--- config.mk ---
export PLATFORM = asap7
export DESIGN_NAME = nlms_weight_update
export DESIGN_NICKNAME = d
export VERILOG_FILES = /design/src/rtl/nlms_weight_update.sv
export SDC_FILE = /design/constraint.sdc
export NUM_CORES = 2
export LEC_CHECK = 0
export ABC_AREA = 1
export BUFFER_PORTS_ARGS = -buffer_cell BUFx2_ASAP7_75t_R
export CORE_MARGIN = 1.2
export CORE_UTILIZATION = 40
export CORNER = TC
export CTS_CLUSTER_SIZE = 25
export DETAILED_ROUTE_END_ITERATION = 6
export PLACE_DENSITY_LB_ADDON = 0.05
export SLEW_MARGIN = 0
export SYNTH_ARGS = -nofsm -noshare
export SYNTH_HDL_FRONTEND = slang
export SYNTH_SLANG_ARGS = --single-unit
--- constraint.sdc ---
# times in ps, capacitances in fF
create_clock -name clk -period 1960 [get_ports clk]
set_input_delay 196 -clock clk [delete_from_list [all_inputs] [get_ports clk]]
set_output_delay 196 -clock clk [all_outputs]
set_load 3 [all_outputs]
--- src/rtl/nlms_weight_update.sv ---
// Serial NLMS coefficient updater: one tap per clock, saturating w[k] += (e*x[k+1]) >>> MU_SHIFT.
// Weights sit in per-tap register lanes and are published flat to the filter datapath.

module nlms_wreg (
  input  logic        clk,
  input  logic        rstn,
  input  logic        wr_en,
  input  logic [31:0] wr_data,
  output logic [31:0] q
);
  always_ff @(posedge clk or negedge rstn)
    if (!rstn)      q <= '0;
    else if (wr_en) q <= wr_data;
endmodule

module nlms_weight_update #(
  parameter int MU_SHIFT = 12,
  parameter int NTAP     = 32
) (
  input  logic                 clk,
  input  logic                 rstn,
  input  logic                 upd_en,
  input  logic                 start,
  input  logic [13:0]          e,
  output logic [5:0]           tap_idx,
  input  logic [13:0]          tap_sample,
  input  logic                 w_ld,
  input  logic [4:0]           w_ld_idx,
  input  logic [31:0]          w_ld_data,
  output logic [NTAP*32-1:0]   weight_flat,
  output logic                 busy,
  output logic                 done
);
  typedef enum logic [1:0] {IDLE, UPDATE, DONE} state_t;

  state_t                    state, state_nxt;
  logic [4:0]                k;
  logic signed [13:0]        e_q;
  logic [NTAP-1:0][31:0]     w;
  logic                      accept, upd_wr, ld_fire;
  logic signed [28:0]        prod;
  logic signed [32:0]        prod_x, delta;
  logic [33:0]               sum;
  logic [31:0]               w_cur, w_sat;

  assign accept  = (state == IDLE) && start && upd_en;
  assign ld_fire = (state == IDLE) && w_ld && !accept;
  // An abort cycle (upd_en low) must not write the tap it is sitting on.
  assign upd_wr  = (state == UPDATE) && upd_en;

  always_ff @(posedge clk or negedge rstn)
    if (!rstn) begin
      state <= IDLE;
      k     <= '0;
      e_q   <= '0;
    end else begin
      state <= state_nxt;
      if (accept) begin
        e_q <= $signed(e);
        k   <= '0;
      end else if (state == UPDATE) begin
        k <= k + 5'd1;
      end
    end

  always_comb begin
    state_nxt = state;
    case (state)
      IDLE:    if (accept) state_nxt = UPDATE;
      UPDATE:  if (!upd_en) state_nxt = IDLE;
               else if (k == 5'(NTAP-1)) state_nxt = DONE;
      DONE:    state_nxt = IDLE;
      default: state_nxt = IDLE;
    endcase
  end

  // Shared step datapath; sample is unsigned so it gets a zero sign bit.
  assign prod   = e_q * $signed({1'b0, tap_sample});
  assign prod_x = {{4{prod[28]}}, prod};
  assign delta  = prod_x >>> MU_SHIFT;
  assign w_cur  = w[k];
  assign sum    = {2'b00, w_cur} + {delta[32], delta};
  assign w_sat  = sum[33] ? 32'h0 : (sum[32] ? 32'hFFFF_FFFF : sum[31:0]);

  genvar i;
  generate
    for (i = 0; i < NTAP; i++) begin : g_lane
      logic wr_en;
      assign wr_en = (upd_wr && k == 5'(i)) || (ld_fire && w_ld_idx == 5'(i));
      nlms_wreg u_wreg (
        .clk     (clk),
        .rstn    (rstn),
        .wr_en   (wr_en),
        .wr_data (upd_wr ? w_sat : w_ld_data),
        .q       (w[i])
      );
    end
  endgenerate

  assign weight_flat = w;
  assign busy        = (state == UPDATE);
  assign done        = (state == DONE);
  assign tap_idx     = (state == UPDATE) ? ({1'b0, k} + 6'd1) : 6'd0;
endmodule

==> results.toml <==
[routing]
drt-wirelength-per-cell_um = 4.22
avgViaCountPerCell = 8.47
drc_errors = 0
firstDrtPassIters = 5
ant_nets = 0
drt_iter0_drc = 1832
vias = 80200
drt-total-wl_um = 40000

[floorplan]
start_util = 0.402
core.rowCount = 181
fp.dieH_um = 51.5
die_w_um = 51.5
die-area_um2 = 2650
io_pins = 1102
core-area_um2 = 2400

[synthesis]
synth.avg_cell_area_um2 = 0.135
synth_seq_cells = 1045
synth_area_leaders = "DFFASRHQNx1 41%, AOI21x1 14%, AND2x2 10%, INVx1 6.6%, AO22x1 5.3%"
yosysTopAreaCellShare = 0.411
yosys_warnings = 1
synthXorXnorAreaFrac = 0.0217
ys_async_sr_fraction = 1.00
synth_ff_type = "DFFASRHQNx1"
synth-adder-area-share = 0.0288
synth_cells = 7119
yosysMostFrequentCell = "INVx1"
synth-seq-area-share = 0.411
netlist_top_cells_count = "1454 x INVx1, 1148 x AOI21x1, 1111 x AND2x2"
synth_comb_area_leader = "compound AO/OA/AOI/OAI gates"
syn-cell-area_um2 = 963
synth_compound_area_frac = 0.259
yosys.area_share.simple = 0.167
synth_area_leader_cell = "DFFASRHQNx1"
synth.distinct_cells = 43

[cts]
clockBufferDepth = 3
cts_made_buffers = 60
postCtsResizedCells = 0
root_buffer = "BUFx16f"
cts.sink_count = 1045
tritoncts = "done"
path_clk_slew_ps = 16
ctsHoldBuffers = 0
worstSkewPairLatency_ps = 112
htree_num_levels = 2
cts_setup_buffers = 0

[layout]
multiInputGateArea_um2 = 459
drive_above_1_share = 0.306
nFillCells = 13000
regArea_um2 = 396
layout-area-overhead-vs-synth_pct = 14.9
nNetsFinal = 9175
diodes = 0

[global_routing]
grt_usage = 0.174
grt.overflow.total = 0
grt_pass1_vias = 65900
grt_max_degree = 137
grt_pass1_wl_um = 53200

[min_path]
hold_path_class = "reg -> reg"

[worst_setup_path]
cp.required_ps = 2048
cp-start-kind = "input pin"
worstSetupEndpointType = "flop"
r2r_slack_ps = 444
crit_type = "in -> reg"
cpPeakStageDelay_ps = 105
critPathSlowestCell = "NAND2x2"
path_max_fanout = 36
critPathArrivalTime_ps = 1632

[sta]
post-route-min-period_ps = 1544
rsz0062_at_grt = "no"
setup_violations = 0
slew_violations = 61
fin_worst_skew_ps = 21.5
timing.setup.tns_ps = 0
worst_pin_slew_ps = 355
post-route-period-util = 0.788
slew_headroom = -0.111
hold_viol_final = 0
fmax_ghz = 0.648

[job]
drv_cap = 0

[run_status]
violations = "slew limit"
status = "complete, but fails checks"

[placed_design]
gp_congestion = 0.628
hpwl_um = 28800
io_buffers = 1101
[routing by layer]
| metal | routed length [µm] | track usage | vias up |
|---|---|---|---|
| M4 | 5910 | 0.0821 | 947 |
| M3 | 18900 | 0.347 | 7067 |
| M5 | 1180 | 0.0296 | 16 |
| M1 | - | - | 24900 |
| M7 | 10 | 0.000373 | - |
| M2 | 14000 | 0.397 | 47200 |
| M6 | 8 | 0 | 2 |
[registers in the layout, indices dropped and copies added, names as in the netlist]
register	cells
state	2
g_lane.u_wreg.q	1024
k	5
e_q	14
[cells in the final DEF, fill, tap and decap left out, types with 12 or more instances in the layout]
cell type    instances
INVx1             1422
NAND2x1            105
BUFx3              121
BUFx24              57
BUFx6f              14
NAND2x2             24
NOR2x1             342
OA21x2              88
AOI22x1             24
OR4x1               12
DFFASRHQNx1       1045
TIEHIx1           1045
BUFx8               13
AND3x1              74
INVx2               30
BUFx2             1108
OR3x1               14
AND2x2            1111
AO22x1             390
NOR3x1              18
AOI21x1           1148
XOR2x2             105
NAND3x1             24
OAI21x1            123
INVx3               15
AO21x1             114
FAx1               136
AND4x1              30
BUFx10              20
AO221x1            165
XNOR2x2             22
[stage by stage]
step                      instances  utilization  instance area (µm²)  hold WS (ps)  setup slack (ps)
final                          9470        0.462                 1110          70.0               416
after floorplan                8163            -                 1010          69.2               658
after global routing           9470        0.462                 1110          70.9               375
after global placement         9356        0.448                 1070          70.2               342
after CTS                      9469        0.462                 1110          70.3               452
after detailed placement       9359        0.448                 1070          70.5               335
[cell type report]
class / instances / area share
Clock buffer: 96 / 0.0288
Clock inverter: 14 / 0.00175
Inverter: 1461 / 0.0584
Multi-Input combinational cell: 4114 / 0.415
Sequential cell: 1045 / 0.358
Tap cell: 453 / 0.0119
Tie cell: 1045 / 0.0413
Timing Repair Buffer: 1242 / 0.0853
[cells by family after synthesis]
logic type               after synthesis
other                                  1
AO/OA/AOI/OAI                       2077
flip-flops                          1045
XOR/XNOR                             130
buffers and inverters               1959
adder cells (fa/ha/maj)              136
AND/OR/NAND/NOR                     1771
[final timing paths]
kind	startpoint	endpoint	cells past startpoint
worst max-delay path	tap_sample[10]	g_lane[21].u_wreg.q[19]	35
worst min-delay path	g_lane[5].u_wreg.q[22]	g_lane[5].u_wreg.q[22]	2
worst max register to register	e_q[2]	g_lane[21].u_wreg.q[19]	33
worst min register to register	g_lane[5].u_wreg.q[22]	g_lane[5].u_wreg.q[22]	2
max in group asynchronous	rstn	g_lane[18].u_wreg.q[13]	4
min in group asynchronous	rstn	g_lane[13].u_wreg.q[26]	1
[critical path: cells and delay by family]
| family | cells | cell delay, ps |
|---|---|---|
| AND/OR/NAND/NOR | 10 | 322 |
| AO/OA/AOI/OAI | 9 | 273 |
| XOR/XNOR | 1 | 54 |
| adder cells (fa/ha/maj) | 6 | 366 |
| buffers and inverters | 9 | 332 |
Power is left out: the tool's default activity adds up to more than one toggle a clock period on the data nets, which glitch-free logic cannot reach.
